--- config.mk ---
export PLATFORM = asap7
export DESIGN_NAME = stage2_message_writeback
export DESIGN_NICKNAME = d
export VERILOG_FILES = /design/src/rtl/stage2_message_writeback_pkg.sv /design/src/rtl/stage2_message_writeback_arbiter.sv /design/src/rtl/stage2_message_writeback.sv
export SDC_FILE = /design/constraint.sdc
export NUM_CORES = 1
export LEC_CHECK = 0
export BUFFER_PORTS_ARGS = -buffer_cell BUFx2_ASAP7_75t_R
export CAP_MARGIN = 10
export CORE_MARGIN = 1
export CORE_UTILIZATION = 45
export CORNER = BC
export CTS_CLUSTER_SIZE = 8
export DETAILED_ROUTE_END_ITERATION = 7
export PLACE_DENSITY_LB_ADDON = 0.15
export SYNTH_ARGS = -nofsm -noshare
export SYNTH_HDL_FRONTEND = slang
export SYNTH_HIERARCHICAL = 1
export SYNTH_MINIMUM_KEEP_SIZE = 0
export SYNTH_SLANG_ARGS = --single-unit
--- constraint.sdc ---
# times in ps, capacitances in fF
create_clock -name clk -period 310 [get_ports clk]
set_input_delay 15.5 -clock clk [delete_from_list [all_inputs] [get_ports clk]]
set_output_delay 15.5 -clock clk [all_outputs]
set_load 1 [all_outputs]
--- src/rtl/stage2_message_writeback_pkg.sv ---
// Shared widths, destination codes and default operand value for the stage-2 writeback path.
// The optional drop counter is enabled by defining STAGE2_WB_DROP_CNT_EN.
package stage2_message_writeback_pkg;

    localparam int unsigned MAX_MESSAGE_BITS          = 32;
    localparam int unsigned MESSAGE_MUX_CONTROL_WIDTH = 3;
    localparam int unsigned NUM_LANES                 = 3;
    localparam int unsigned NUM_OPND                  = 5;

    // Destination codes; operand index order is {N,q,k,d,a}.
    localparam int unsigned MESSAGE_MUX_A = 0;
    localparam int unsigned MESSAGE_MUX_D = 1;
    localparam int unsigned MESSAGE_MUX_K = 2;
    localparam int unsigned MESSAGE_MUX_Q = 3;
    localparam int unsigned MESSAGE_MUX_N = 4;

    localparam logic [63:0] DEFAUT_MESSAGE = '0;

    function automatic logic [NUM_OPND-1:0] dest_onehot(input logic [31:0] code);
        case (code)
            MESSAGE_MUX_A: dest_onehot = 5'b00001;
            MESSAGE_MUX_D: dest_onehot = 5'b00010;
            MESSAGE_MUX_K: dest_onehot = 5'b00100;
            MESSAGE_MUX_Q: dest_onehot = 5'b01000;
            MESSAGE_MUX_N: dest_onehot = 5'b10000;
            default:       dest_onehot = '0;
        endcase
    endfunction

endpackage

--- src/rtl/stage2_message_writeback_arbiter.sv ---
// Per-lane destination decode and fixed-priority (m1>m2>m3) collision check.
// A lane with an undefined code decodes to an empty select and never collides.
module stage2_wb_arbiter
    import stage2_message_writeback_pkg::*;
#(
    parameter int unsigned CTL_W = MESSAGE_MUX_CONTROL_WIDTH
) (
    input  logic                               clear,
    input  logic [NUM_LANES-1:0]               wb_valid,
    input  logic [NUM_LANES-1:0][CTL_W-1:0]    wb_control,
    output logic [NUM_LANES-1:0]               wb_ready,
    output logic [NUM_LANES-1:0][NUM_OPND-1:0] dest_sel,
    output logic [NUM_LANES-1:0]               code_legal
);

    always_comb begin
        wb_ready   = '0;
        dest_sel   = '0;
        code_legal = '0;
        for (int unsigned j = 0; j < NUM_LANES; j++) begin
            dest_sel[j]   = dest_onehot(32'(wb_control[j]));
            code_legal[j] = |dest_sel[j];
        end
        // Comparing one-hot selects is equivalent to comparing codes once the lower lane is legal.
        for (int unsigned j = 0; j < NUM_LANES; j++) begin
            wb_ready[j] = !clear;
            for (int unsigned i = 0; i < j; i++) begin
                if (wb_valid[i] && code_legal[i] && (dest_sel[i] == dest_sel[j]))
                    wb_ready[j] = 1'b0;
            end
        end
    end

endmodule

--- src/rtl/stage2_message_writeback.sv ---
// Stage-2 message writeback: three lanes write five operand registers with written tracking.
// Define STAGE2_WB_DROP_CNT_EN to add the wb_drop_cnt undefined-code drop counter.
module stage2_message_writeback
    import stage2_message_writeback_pkg::*;
#(
    parameter int unsigned MSG_W = MAX_MESSAGE_BITS,
    parameter int unsigned CTL_W = MESSAGE_MUX_CONTROL_WIDTH
) (
    input  logic             clk,
    input  logic             rst_n,
    input  logic             clear,
    input  logic             wb_valid_m1,
    input  logic             wb_valid_m2,
    input  logic             wb_valid_m3,
    output logic             wb_ready_m1,
    output logic             wb_ready_m2,
    output logic             wb_ready_m3,
    input  logic [MSG_W-1:0] message_1,
    input  logic [MSG_W-1:0] message_2,
    input  logic [MSG_W-1:0] message_3,
    input  logic [CTL_W-1:0] wb_control_m1,
    input  logic [CTL_W-1:0] wb_control_m2,
    input  logic [CTL_W-1:0] wb_control_m3,
    output logic [MSG_W-1:0] message_a,
    output logic [MSG_W-1:0] message_d,
    output logic [MSG_W-1:0] message_k,
    output logic [MSG_W-1:0] message_q,
    output logic [MSG_W-1:0] message_N,
    output logic [4:0]       written_mask,
    output logic             all_written,
    output logic             wb_code_err
`ifdef STAGE2_WB_DROP_CNT_EN
    ,
    output logic [7:0]       wb_drop_cnt
`endif
);

    logic [NUM_LANES-1:0]               lane_valid;
    logic [NUM_LANES-1:0]               lane_ready;
    logic [NUM_LANES-1:0]               code_legal;
    logic [NUM_LANES-1:0]               bad_wr;
    logic [NUM_LANES-1:0][CTL_W-1:0]    lane_ctl;
    logic [NUM_LANES-1:0][MSG_W-1:0]    lane_msg;
    logic [NUM_LANES-1:0][NUM_OPND-1:0] dest_sel;
    logic [NUM_OPND-1:0][MSG_W-1:0]     opnd_q;
    logic [NUM_OPND-1:0][MSG_W-1:0]     opnd_d;
    logic [NUM_OPND-1:0]                wr_bits;
    logic [NUM_OPND-1:0]                mask_d;

    assign lane_valid = {wb_valid_m3, wb_valid_m2, wb_valid_m1};
    assign lane_ctl   = {wb_control_m3, wb_control_m2, wb_control_m1};
    assign lane_msg   = {message_3, message_2, message_1};
    assign {wb_ready_m3, wb_ready_m2, wb_ready_m1} = lane_ready;

    stage2_wb_arbiter #(
        .CTL_W (CTL_W)
    ) u_arbiter (
        .clear      (clear),
        .wb_valid   (lane_valid),
        .wb_control (lane_ctl),
        .wb_ready   (lane_ready),
        .dest_sel   (dest_sel),
        .code_legal (code_legal)
    );

    always_comb begin
        opnd_d  = opnd_q;
        wr_bits = '0;
        bad_wr  = '0;
        for (int unsigned j = 0; j < NUM_LANES; j++) begin
            if (lane_valid[j] && lane_ready[j]) begin
                if (code_legal[j]) begin
                    wr_bits = wr_bits | dest_sel[j];
                    for (int unsigned o = 0; o < NUM_OPND; o++) begin
                        if (dest_sel[j][o])
                            opnd_d[o] = lane_msg[j];
                    end
                end else begin
                    bad_wr[j] = 1'b1;
                end
            end
        end
        mask_d = written_mask | wr_bits;
    end

    always_ff @(posedge clk or negedge rst_n) begin
        if (!rst_n) begin
            opnd_q       <= {NUM_OPND{MSG_W'(DEFAUT_MESSAGE)}};
            written_mask <= '0;
            all_written  <= 1'b0;
            wb_code_err  <= 1'b0;
        end else if (clear) begin
            opnd_q       <= {NUM_OPND{MSG_W'(DEFAUT_MESSAGE)}};
            written_mask <= '0;
            all_written  <= 1'b0;
            wb_code_err  <= 1'b0;
        end else begin
            opnd_q       <= opnd_d;
            written_mask <= mask_d;
            all_written  <= (written_mask != '1) && (mask_d == '1);
            wb_code_err  <= wb_code_err | (|bad_wr);
        end
    end

`ifdef STAGE2_WB_DROP_CNT_EN
    logic [8:0] drop_sum;

    assign drop_sum = {1'b0, wb_drop_cnt} + 9'(bad_wr[0]) + 9'(bad_wr[1]) + 9'(bad_wr[2]);

    always_ff @(posedge clk or negedge rst_n) begin
        if (!rst_n)
            wb_drop_cnt <= '0;
        else if (clear)
            wb_drop_cnt <= '0;
        else
            wb_drop_cnt <= drop_sum[8] ? 8'hFF : drop_sum[7:0];
    end
`endif

    assign message_a = opnd_q[0];
    assign message_d = opnd_q[1];
    assign message_k = opnd_q[2];
    assign message_q = opnd_q[3];
    assign message_N = opnd_q[4];

endmodule

* Word-level counts from Yosys, hierarchy flattened
Cells that the tools add are included.
Word-level totals: register bits after elaboration 167, input port bits 111, output and inout bits 170, word-level logic and storage cells 89
Operators by class: equal/unequal tests 17, multiplexer cells 43, bitwise logic cells 4, reductions and logical operators 17
Operators with widths (number):
- $mux 160 | 7
- $mux 32 | 15
- $pmux 5 s5 | 3
- $mux 5 | 7
- $eq 3x2->1 const B | 6
- $eq 5x5->1 | 3
- $or 5x5->5 | 3
- $reduce_or 5->1 | 3
- $mux 1 | 11
- $eq 3x1->1 const B | 3
- $eq 3x3->1 const B | 3
- $logic_and 1x1->1 | 9
- $logic_not 3->1 | 3
- $eq 5x5->1 const B | 1
- $ne 5x5->1 const B | 1
- $reduce_or 3->1 | 1
- $logic_not 1->1 | 1
- $or 1x1->1 | 1

* Depth between registers and ports, before layout
Gate-level depths: netlist of run 1.
depth after elaboration 15, gate-level depth with buffers 14, gate-level depth less buffers 10

* Cells and area by module
Netlist of run 1, hierarchy kept.
Modules (own cells, without submodules):
- stage2_message_writeback | times used 1, cells each 1297, area an instance 165.002 µm², seq. area each 63.306 µm²
- stage2_wb_arbiter | times used 1, cells each 74, area an instance 7.071 µm², seq. area each 0.000 µm²

* Worst setup path before layout of run 1
OpenSTA, ideal clock, no wires.
path kind input to register, start point input wb_control_m3[2], end point register opnd_q, in the netlist message_k[10], library setup time 14.6 ps, arrival 282.1 ps, data required time 295.4 ps, path slack 13.2 ps, cell stages on the path 14, buffers on the path 4, cells stage by stage BUFx6f INVx4 AND3x2 BUFx6f XNOR2x2 OA211x2 OA211x2 AOI211x1 AND3x1 BUFx3 AND2x2 BUFx2 AO21x1 OA21x2
RTL lines:
- from (decl) | RTL line stage2_message_writeback.sv:23 | input logic [CTL_W-1:0] wb_control_m3,
- to (signal assigned) | RTL line stage2_message_writeback.sv:88 | opnd_q <= {NUM_OPND{MSG_W'(DEFAUT_MESSAGE)}};
- to (signal assigned) | RTL line stage2_message_writeback.sv:93 | opnd_q <= {NUM_OPND{MSG_W'(DEFAUT_MESSAGE)}};
- to (signal assigned) | RTL line stage2_message_writeback.sv:98 | opnd_q <= opnd_d;
- to (decl) | RTL line stage2_message_writeback.sv:45 | logic [NUM_OPND-1:0][MSG_W-1:0] opnd_q;

* Worst setup path after layout of run 1
start point input wb_control_m1[0], end point register opnd_q, in the netlist message_d[14]
On the way: cells in the longest elaborated chain, start to end 12, elaborated cells on any way between the ends 27, classes of those cells eq/ne: 6; mux: 14; reduce/logical: 7
Ends and longest elaborated chain:
- from (decl) | RTL line stage2_message_writeback.sv:21 | input logic [CTL_W-1:0] wb_control_m1,
- $eq 3x3->1 (tied with other cells) | RTL line stage2_message_writeback_pkg.sv:20 | case (code)
- $pmux 5 s5 * | RTL line stage2_message_writeback_pkg.sv:20
- $reduce_or 5->1 * | RTL line stage2_message_writeback_arbiter.sv:22 | code_legal[j] = |dest_sel[j];
- named net code_legal[0] | RTL line stage2_message_writeback.sv:40 | logic [NUM_LANES-1:0] code_legal;
- $mux 160 or $logic_and 1x1->1 (tied branches) | RTL line stage2_message_writeback.sv:72, stage2_message_writeback_arbiter.sv:28
- $mux 160 or $logic_and 1x1->1 (tied branches) | RTL line stage2_message_writeback.sv:71, stage2_message_writeback_arbiter.sv:28
- $mux 32 or $mux 1 (tied branches) | RTL line stage2_message_writeback.sv:75, stage2_message_writeback_arbiter.sv:28
- $mux 160 or $logic_and 1x1->1 (tied branches) | RTL line stage2_message_writeback.sv:72, stage2_message_writeback.sv:71
- $mux 160 | RTL line stage2_message_writeback.sv:71 | if (lane_valid[j] && lane_ready[j]) begin
- $mux 32 | RTL line stage2_message_writeback.sv:75 | if (dest_sel[j][o])
- $mux 160 | RTL line stage2_message_writeback.sv:72 | if (code_legal[j]) begin
- $mux 160 * | RTL line stage2_message_writeback.sv:71
- $mux 160 * | RTL line stage2_message_writeback.sv:92 | end else if (clear) begin
Mark *: on every way through the listed nets, which the timed path passes. The rest lies on a longest branch.

==> results of run 1 <==
power by group:
group	total [W]	internal [W]	leakage, nW	switching [W]
Combinational	0.000518	0.000282	123	0.000236
Sequential	0.000520	0.000511	16.9	0.00000959
Clock	0.000786	0.000443	5.02	0.000344
Total	0.00182	0.00124	144	0.000589
cells in the mapped netlist, types with 3 or more instances:
cell / instances / area share
NAND2x2: 5 / 0.0042
BUFx6f: 20 / 0.017
AO21x1: 161 / 0.082
OR3x1: 5 / 0.0025
BUFx2: 86 / 0.036
AND4x2: 6 / 0.0041
OAI21x1: 3 / 0.0020
INVx1: 183 / 0.047
AND4x1: 8 / 0.0047
BUFx3: 9 / 0.0046
OR2x2: 161 / 0.082
OR4x1: 8 / 0.0047
AND3x1: 11 / 0.0056
NOR2x1: 3 / 0.0015
NAND2x1: 13 / 0.0066
OA211x2: 167 / 0.11
AND2x2: 12 / 0.0061
OA21x2: 320 / 0.19
DFFASRHQNx1: 167 / 0.37
cell families (layout without fill, tap and decap cells):
family          Yosys count  count (layout)
other cells               1             167
flops                   167             167
buf+inv                 301             813
xor+xnor                  3               3
compound gates          660             660
simple gates            239             239
through the flow:
step                 util  hold slack (ps)
floorplan               -            -1.40
global placement    0.527             26.8
detailed placement  0.527             28.3
CTS                 0.589           0.0920
global route        0.592            0.108
finish              0.592             1.94
tightest hold or removal path, cell delays in order:
cell and delay [ps]:
BUFx2 10, BUFx2 16, OA211x2 22, OA21x2 16
flip-flops by register name, indices dropped and copies added, names as in the netlist:
signal,cells
message_N,32
message_a,32
message_d,32
message_k,32
message_q,32
written_mask,5
all_written,1
wb_code_err,1
repair_timing:
action,CTS,global route
gates resized for setup,0,0
hold buffers,246,15
hold endpoints to repair,191,22
final timing paths:
check | from | end | slack [ps]
min reg2reg | wb_code_err | wb_code_err | 71
max in group asynchronous | rst_n | message_k[1] | 260
max reg2reg | message_d[0] | message_d[0] | 179
min in group asynchronous | rst_n | message_k[0] | 3
min | message_1[19] | message_k[19] | 2
max | wb_control_m1[0] | message_d[14] | 56
final cells by class:
class / instances / share of cell area
timing repair buffer: 596 / 0.202
tap: 144 / 0.0187
sequential: 167 / 0.282
inverter: 185 / 0.0365
clock inverter: 7 / 0.00299
clock buffer: 25 / 0.0215
tie: 167 / 0.0326
multi-input combinational: 902 / 0.403
metal layers:
metal | wire length, um | vias to the layer above | GRT usage
M1 | - | 5893 | -
M3 | 2960 | 1714 | 0.324
M4 | 916 | 264 | 0.0488
M5 | 243 | 0 | 0.0408
M7 | 0 | - | 0
M2 | 2010 | 9238 | 0.356
M6 | 0 | 0 | 0
==> out/qor.txt, run 1 <==
CP Data Required Time -> 367 ps
CP bufs+invs -> 4
Adder-cell share of the synthesized area -> 0
Drt via density -> 7.80
Core area -> 379 sq um
Avg Cell Area, Syn -> 0.126 sq um
Max Transition Viols Final -> 0
Yosys warning count -> 33
Main combinational cell family by area after synthesis -> compound AO/OA/AOI/OAI gates
Placed cell area -> 200 sq um
Hold crit path type -> in -> reg
# port buffers -> 280
Worst r2r path cells -> 5
Most frequent cells in the layout -> BUFx2 (540), OA21x2 (320), INVx1 (182)
Worst Path Max Fanout -> 17
Post-CTS setup buffer count -> 0
Worst-margin pin slew -> 142 ps
CTS buffer count -> 17
Async SR Flop Fraction -> 1.00
Initial Utilization -> 0.454
Inst Count DP -> 1900
Setup TNS -> 0 ps
Most common cell after layout, fill and taps aside -> BUFx2
Post-synthesis register bit count -> 167
Largest delay contributor family on the critical path -> compound AO/OA/AOI/OAI gates
Clock Tree Buf Depth -> 2
Die Y -> 21.6 um
Crit path depth -> 14
Pleak -> 144 nW
Post-detail-place hpwl -> 3.90 mm
Worst EP arrival -> 311 ps
Die Area -> 465 sq um
Final WL -> 6.13 mm
Post-route cell area -> 224 sq um
Worst path slowest cell -> AND3x1
Number of global-route vias before repair -> 15300
P&R area growth vs syn -> 30.3%
Post-synthesis simple-gate area fraction -> 0.128
Setup violators final -> 0
Synth cell types -> 38
Final Cycle Share -> 0.820
Worst VDD drop -> 4.53 mV
Die X -> 21.6 um
Register area -> 63.3 sq um
Setup crit end kind -> register
Final Power -> 0.00182 W
Cell Rows -> 72
Post-synth top flop -> DFFASRHQNx1
Ports -> 281
Post-Syn Instances -> 1371
Clock Skews -> 1.36 ps
Layout cell share with drive strength beyond 1 -> 0.641
F_max -> 3.93 GHz
Status -> completed
Total track usage -> 0.157
DRC viols -> 0
Post-route setup slack -> 55.8 ps
Largest net degree at the start of global routing -> 62
Area fraction in compound gates after synthesis -> 0.394
GP Congestion -> 0.584
First-pass GRT wire length -> 8.91 mm
Hold depth -> 4
Fin. Hold Viols -> 0
GRT Residual Overflow -> 0
CTS Root Cell -> BUFx4
Max-Cap Viols -> 0
P per Cell Area -> 8140 nW/um^2
Relative slew slack -> 0.555
Critical path's largest stage delay -> 29 ps
Mapped Area -> 172 sq um
Area share of xor/xnor cells in the synthesized design -> 0.00280
Nets -> 2147
TritonRoute pass-1 iters -> 4
# fillers -> 2177
Clock Latency Late Sink -> 64 ps
Final min period -> 254 ps
Finished Layout Cells -> 2193
Clock transition at the registers of the reported paths -> 15 ps
Setup Crit Path Kind -> in -> reg
First DRT Iteration DRCs -> 358
Antenna diodes -> 0
Crit-path cells -> BUFx2 -> NOR2x2 -> OR2x6 -> OA211x2 -> OA211x2 -> OA211x2 -> AOI211x1 -> AND3x1 -> BUFx3 -> NAND2x1 -> BUFx3 -> OA21x2 -> OA21x2 -> BUFx2
CTS sink count -> 167
Routed via count -> 17100
CTS tree -> done
Area of the multi-input gates -> 90.3 sq um
RSZ-0062 raised after global routing -> false
Routed len/inst -> 2.80 um
Share of the yosys chip area belonging to registers -> 0.368
H-tree Lvls -> 4
Pre-CTS setup slack -> 12.7 ps
Antenna-violating nets left -> 0
Most common cell on crit path -> OA211x2
CP Launch Type -> primary input
Note: power is estimated with default switching activity, not from simulation.
==> inputs of run 2 (changes only) <==
--- a/config.mk
+++ b/config.mk
@@ -5,6 +5,7 @@
 export SDC_FILE = /design/constraint.sdc
 export NUM_CORES = 1
 export LEC_CHECK = 0
+export ABC_AREA = 1
 export BUFFER_PORTS_ARGS = -buffer_cell BUFx2_ASAP7_75t_R
 export CAP_MARGIN = 10
 export CORE_MARGIN = 1
==> constraint.sdc (replaced) <==
# times in ps, capacitances in fF
create_clock -name clk -period 250 [get_ports clk]
set_input_delay 12.5 -clock clk [delete_from_list [all_inputs] [get_ports clk]]
set_output_delay 12.5 -clock clk [all_outputs]
set_load 1 [all_outputs]
==> out/qor.txt, run 2 <==
Status -> completed
Most frequent cells in the layout -> BUFx2 (588), AO21x1 (324), NAND2x1 (280)
Routed len/inst -> 2.52 um (-9.9%)
Clock Latency Late Sink -> 65 ps (about the same)
Post-Syn Instances -> 1620 (+18%)
Final WL -> 6.33 mm (+3.2%)
Top cells by count, synth -> AO21x1 (324), NAND2x1 (282), INVx1 (255), AOI21x1 (167), DFFASRHQNx1 (167)
Max Transition Viols Final -> 0 (unchanged)
Critical path's largest stage delay -> 30 ps (about the same)
Area leader, netlist -> DFFASRHQNx1
Max-Cap Viols -> 0 (unchanged)
Antenna diodes -> 0 (unchanged)
Area fraction in compound gates after synthesis -> 0.347 (-0.0471)
Area share of xor/xnor cells in the synthesized design -> 0.00703 (+0.00423)
DRC viols -> 0 (unchanged)
TritonRoute pass-1 iters -> 4 (unchanged)
Fin. Hold Viols -> 0 (unchanged)
Worst-margin pin slew -> 215 ps (+72.7 ps)
Die Area -> 506 sq um (+8.8%)
Worst-case hold slack -> 3.46 ps (+1.53 ps)
Async SR Flop Fraction -> 1.00 (unchanged)
Worst path slowest cell -> AND3x1
Avg Cell Area, Syn -> 0.117 sq um (-7.1%)
Area contributors post-synth -> DFFASRHQNx1 (34%), AO21x1 (15%), NAND2x1 (13%), AOI21x1 (10%), OA21x2 (8.8%)
CTS Root Cell -> BUFx4
Die Y -> 22.5 um (+4.3%)
Core area -> 413 sq um (+9.1%)
Post-synth top flop -> DFFASRHQNx1
Post-detail-place hpwl -> 4.29 mm (+10%)
P&R area growth vs syn -> 30.8%
Setup violators final -> 0 (unchanged)
CTS sink count -> 167 (unchanged)
Most frequent cell after synthesis -> AO21x1
GRT Residual Overflow -> 0 (unchanged)
Worst VDD drop -> 4.35 mV (-3.8%)
Setup Crit Path Kind -> in -> reg
Synth cell types -> 31 (-18%)
Relative slew slack -> 0.328 (-0.227)
Clock transition at the registers of the reported paths -> 12 ps (-3 ps)
Post-synthesis simple-gate area fraction -> 0.192 (+0.0642)
Die X -> 22.5 um (+4.3%)
Total track usage -> 0.150 (-0.00731)
Mapped Area -> 189 sq um (+9.7%)
Yosys warning count -> 33 (unchanged)
CTS buffer count -> 17 (unchanged)
Layout cell share with drive strength beyond 1 -> 0.380 (-0.261)
Setup crit end kind -> register
Adder-cell share of the synthesized area -> 0 (unchanged)
Worst Path Max Fanout -> 18 (+1)
F_max -> 4.74 GHz
Nets -> 2464 (+15%)
Main combinational cell family by area after synthesis -> compound AO/OA/AOI/OAI gates
CP Launch Type -> primary input
# port buffers -> 280 (unchanged)
Antenna-violating nets left -> 0 (unchanged)
Drt via density -> 7.24 (-7.2%)
Ports -> 281 (unchanged)
CP Data Required Time -> 298 ps (-69 ps)
First DRT Iteration DRCs -> 348 (-2.8%)
H-tree Lvls -> 4 (unchanged)
Most common cell after layout, fill and taps aside -> BUFx2
Routed via count -> 18200 (+6.3%)
Worst EP arrival -> 259 ps (-52 ps)
RSZ-0062 raised after global routing -> false
Crit-path cells -> BUFx2 -> INVx3 -> AND3x1 -> XNOR2x1 -> NAND2x1 -> OAI21x1 -> NOR2x2 -> NAND2x2 -> NOR2x2 -> NAND2x1 -> INVx2 -> BUFx6f -> AO21x1 -> AOI21x1 -> BUFx2
Initial Utilization -> 0.457 (+0.00276)
First-pass GRT wire length -> 9.43 mm (+5.8%)
Clock Tree Buf Depth -> 2 (unchanged)
Final min period -> 211 ps
Largest net degree at the start of global routing -> 90 (+45%)
Cell Rows -> 75 (+4.2%)
CTS tree -> done
Pleak -> 150 nW (+4.0%)
P per Cell Area -> 8880 nW/um^2 (+9.1%)
Final Cycle Share -> 0.845
Hold crit path type -> in -> async
Share of the yosys chip area belonging to registers -> 0.335 (-0.0326)
Number of global-route vias before repair -> 16500 (+7.5%)
Clock Skews -> 1.66 ps (+0.301 ps)
GP Congestion -> 0.600 (+2.7%)
Post-synthesis register bit count -> 167 (unchanged)
Final Power -> 0.00219 W (+20%)
Post-synth top area share -> 0.335 (-0.0326)
run 2: area by class of cell:
| class | instances | area, sq um |
|---|---|---|
| timing repair buffer | 667 | 51.9 |
| inverter | 266 | 11.9 |
| sequential | 167 | 63.3 |
| clock buffer | 23 | 4.49 |
| multi-input combinational | 1067 | 103 |
| tie | 167 | 7.30 |
| clock inverter | 6 | 0.481 |
| fill | 2378 | 166 |
| tap | 150 | 4.37 |
run 2: power by group:
| part | leakage [nW] | switching (W) | total, W | internal [W] |
|---|---|---|---|---|
| sequential | 16.8 | 0.0000164 | 0.000636 | 0.000619 |
| clock | 4.58 | 0.000403 | 0.000916 | 0.000513 |
| combinational | 129 | 0.000347 | 0.000643 | 0.000295 |
| total | 150 | 0.000767 | 0.00219 | 0.00143 |
run 2: what timing repair did:
| item | in CTS | in global routing |
|---|---|---|
| hold endpoints to repair | 247 | 0 |
| setup buffers | 0 | 0 |
| resized for setup | 0 | 0 |
| hold buffers | 309 | 0 |
run 2: cell families after synthesis:
group	after synthesis
compound gates	663
simple gates	396
buf+inv	385
flops	167
xor+xnor	8
other cells	1
run 2: routing by layer:
layer | track usage | share of wire | wire [um] | up-vias
M2 | 0.349 | 0.35 | 2220 | 9988
M3 | 0.308 | 0.49 | 3090 | 1498
M4 | 0.0400 | 0.13 | 801 | 234
M6 | 0 | 0 | 0 | 0
M7 | 0 | 0 | 0 | -
M5 | 0.0353 | 0.034 | 213 | 2
M1 | - | - | - | 6463
run 2: final timing paths:
kind	from	end	slack [ps]	depth (start not counted)
setup / recovery	wb_control_m3[0]	message_d[15]	39	15
hold / removal	rst_n	message_k[9]	3	5
setup reg to reg	written_mask[2]	all_written	128	5
hold reg to reg	written_mask[3]	written_mask[3]	64	3
max in group asynchronous	rst_n	message_k[18]	162	6
min in group clk	message_3[18]	message_k[18]	4	6
run 2: critical path: cells and delay by family:
family | cells | cell delay [ps]
simple gates | 6 | 96
buf+inv | 5 | 74
compound gates | 3 | 46
xor+xnor | 1 | 20
run 2: per-stage QoR:
step           cells   util  instance area, sq um  TNS (ps)  worst slack, ps
2_1_floorplan   1786      -                   196         0             6.61
3_3_place_gp    2175  0.531                   220      -128            -6.48
3_5_place_dp    2175  0.531                   220      -233            -6.62
4_1_cts         2513  0.598                   247         0             48.3
5_1_grt         2513  0.598                   247         0             37.5
6_report        2513  0.598                   247         0             38.9
==> inputs of run 3 (changes only) <==
--- a/config.mk
+++ b/config.mk
@@ -5,7 +5,7 @@
 export SDC_FILE = /design/constraint.sdc
 export NUM_CORES = 1
 export LEC_CHECK = 0
-export ABC_AREA = 1
+export ABC_AREA = 0
 export BUFFER_PORTS_ARGS = -buffer_cell BUFx2_ASAP7_75t_R
 export CAP_MARGIN = 10
 export CORE_MARGIN = 1
==> constraint.sdc (replaced) <==
# times in ps, capacitances in fF
create_clock -name clk -period 210 [get_ports clk]
set_input_delay 10.5 -clock clk [delete_from_list [all_inputs] [get_ports clk]]
set_output_delay 10.5 -clock clk [all_outputs]
set_load 1 [all_outputs]
==> out/qor.txt, run 3 (synthesized netlist as in run 1, its figures left out) <==
H-tree Lvls -> 4 (unchanged)
CTS sink count -> 167 (unchanged)
Die X -> 21.6 um (-4.1%)
Worst reg2reg path endpoint -> message_k[17]
CTS tree -> done
Die Y -> 21.6 um (-4.1%)
Setup violators final -> 6 (+6)
First-pass GRT wire length -> 9.13 mm (-3.3%)
Nets -> 2189 (-11%)
Drt via density -> 7.81 (+7.9%)
Relative slew slack -> 0.602 (+0.273)
Cell Rows -> 72 (-4.0%)
Core area -> 379 sq um (-8.3%)
Sequential fraction of design power -> 0.287 (-0.003)
GP Congestion -> 0.615 (+2.5%)
Max-Cap Viols -> 0 (unchanged)
CTS buffer count -> 17 (unchanged)
Setup TNS -> -2.18 ps (-2.18 ps)
Most common cell after layout, fill and taps aside -> BUFx2
Switching share of power -> 0.336 (-0.0138)
Worst EP arrival -> 258 ps (about the same)
Worst-margin pin slew -> 128 ps (-87.5 ps)
Clock Tree Buf Depth -> 2 (unchanged)
CP Launch Type -> primary input
Pleak -> 154 nW (+2.3%)
Initial Utilization -> 0.454 (-0.00276)
Final WL -> 6.27 mm (-1.0%)
P_int -> 0.00178 W (+25%)
RSZ-0062 raised after global routing -> false
Clock Latency Late Sink -> 65 ps (about the same)
Post-detail-place hpwl -> 4.36 mm (+1.5%)
# port buffers -> 280 (unchanged)
Antenna-violating nets left -> 0 (unchanged)
CTS Root Cell -> BUFx4
Sw Pwr -> 0.000899 W (+17%)
Reg2reg start -> message_k[17]
Total track usage -> 0.161 (+0.0109)
Clock transition at the registers of the reported paths -> 15 ps (+3 ps)
Most frequent cells in the layout -> BUFx2 (512), OA21x2 (320), INVx1 (182)
TritonRoute pass-1 iters -> 4 (unchanged)
Worst VDD drop -> 5.85 mV (+34%)
Layout cell share with drive strength beyond 1 -> 0.651 (+0.271)
Worst r2r path cells -> 5 (unchanged)
Post-route cell area -> 231 sq um (-6.4%)
Ports -> 281 (unchanged)
Antenna diodes -> 0 (unchanged)
Setup Crit Path Kind -> in -> reg
Comb power frac -> 0.298 (+0.005)
CP Data Required Time -> 257 ps (-41 ps)
Max Transition Viols Final -> 0 (unchanged)
Status -> complete, but fails checks
# fillers -> 2059 (-13%)
Clock Skews -> 0.397 ps (-1.26 ps)
First DRT Iteration DRCs -> 386 (+11%)
Setup crit end kind -> register
Final min period -> 211 ps
Number of global-route vias before repair -> 15500 (-6.2%)
Worst Path Max Fanout -> 19 (+1)
P per Cell Area -> 11600 nW/um^2 (+30%)
Fin. Hold Viols -> 0 (unchanged)
Inst Count DP -> 1968 (-9.5%)
Final Cycle Share -> 1.00
Finished Layout Cells -> 2234 (-11%)
Routed via count -> 17400 (-4.1%)
Routed len/inst -> 2.80 um (+11%)
Post-route setup slack -> -0.605 ps (-39.5 ps)
Die Area -> 465 sq um (-8.1%)
Failing checks -> setup timing
Largest net degree at the start of global routing -> 41 (-54%)
P&R area growth vs syn -> 34.3%
F_max -> 4.75 GHz
R2R setup slack -> 82 ps (-45 ps)
Placed cell area -> 208 sq um (-5.2%)
Post-CTS setup buffer count -> 0 (unchanged)
Worst-case hold slack -> 0.738 ps (-2.72 ps)
GRT Residual Overflow -> 0 (unchanged)
Hold crit path type -> in -> async
Clock power share -> 0.416 (about the same)
DRC viols -> 0 (unchanged)
Final core occ -> 0.610 (+0.0122)
## run 3: area by class of cell
type	count	area, sq um	area share
tie cells	167	7.30	0.0316
clock inverters	10	1.43	0.00618
well taps	144	4.20	0.0182
clock buffers	21	4.14	0.0179
multi-input cells	902	90.7	0.392
repair buffers	638	51.8	0.224
flip-flops and latches	167	63.3	0.274
inverters	185	8.21	0.0355
## run 3: worst max-delay path: stages
cell,delay (ps)
BUFx6f,11
NOR2x2,10
OR2x6,19
OA211x2,24
OA211x2,27
OA211x2,26
AOI211x1,17
BUFx3,19
AND4x2,32
BUFx6f,20
AO21x1,16
OA21x2,15
## run 3: how the worst max path moves through the flow
stage / from / depth (start not counted) / slack [ps] / end
floorplan: wb_control_m3[2] / 14 / -64 / message_k[10]
global placement: wb_control_m1[0] / 12 / -71 / message_k[16]
detailed placement: wb_control_m1[0] / 12 / -74 / message_k[16]
CTS: wb_control_m1[1] / 12 / 0.3 / all_written
global route: wb_control_m3[2] / 13 / 0.009 / message_a[29]
finish: wb_control_m1[1] / 12 / -0.6 / message_N[17]
## run 3: per-layer routing
layer	up-vias	wire length, um	global-route usage	share of wire
M1	5976	-	-	-
M2	9443	2070	0.372	0.33
M3	1795	3050	0.333	0.49
M4	228	933	0.0421	0.15
M5	0	219	0.0387	0.035
M6	0	0	0	0
M7	-	0	0	0
## run 3: power by group through the flow
stage	clock network, W	logic (W)	registers [W]
after detailed placement	0	0.000689	0.000785
after CTS	0.00111	0.000789	0.000768
final	0.00111	0.000798	0.000768
after global placement	0	0.000687	0.000785
after floorplan	0	0.000443	0.000784
after global routing	0.00114	0.000827	0.000769
## run 3: metrics by stage
stage	power, W	setup slack (ps)
floorplan	0.00123	-64.3
global placement	0.00147	-71.4
detailed placement	0.00147	-74.1
CTS	0.00267	0.272
global route	0.00274	0.00866
finish	0.00268	-0.605
## run 3: what timing repair did
action | in CTS | in global routing
hold buffers | 235 | 0
pin swaps | 4 | 3
resized for setup | 7 | 5
setup endpoints to repair | 159 | 53
hold endpoints to repair | 202 | 0
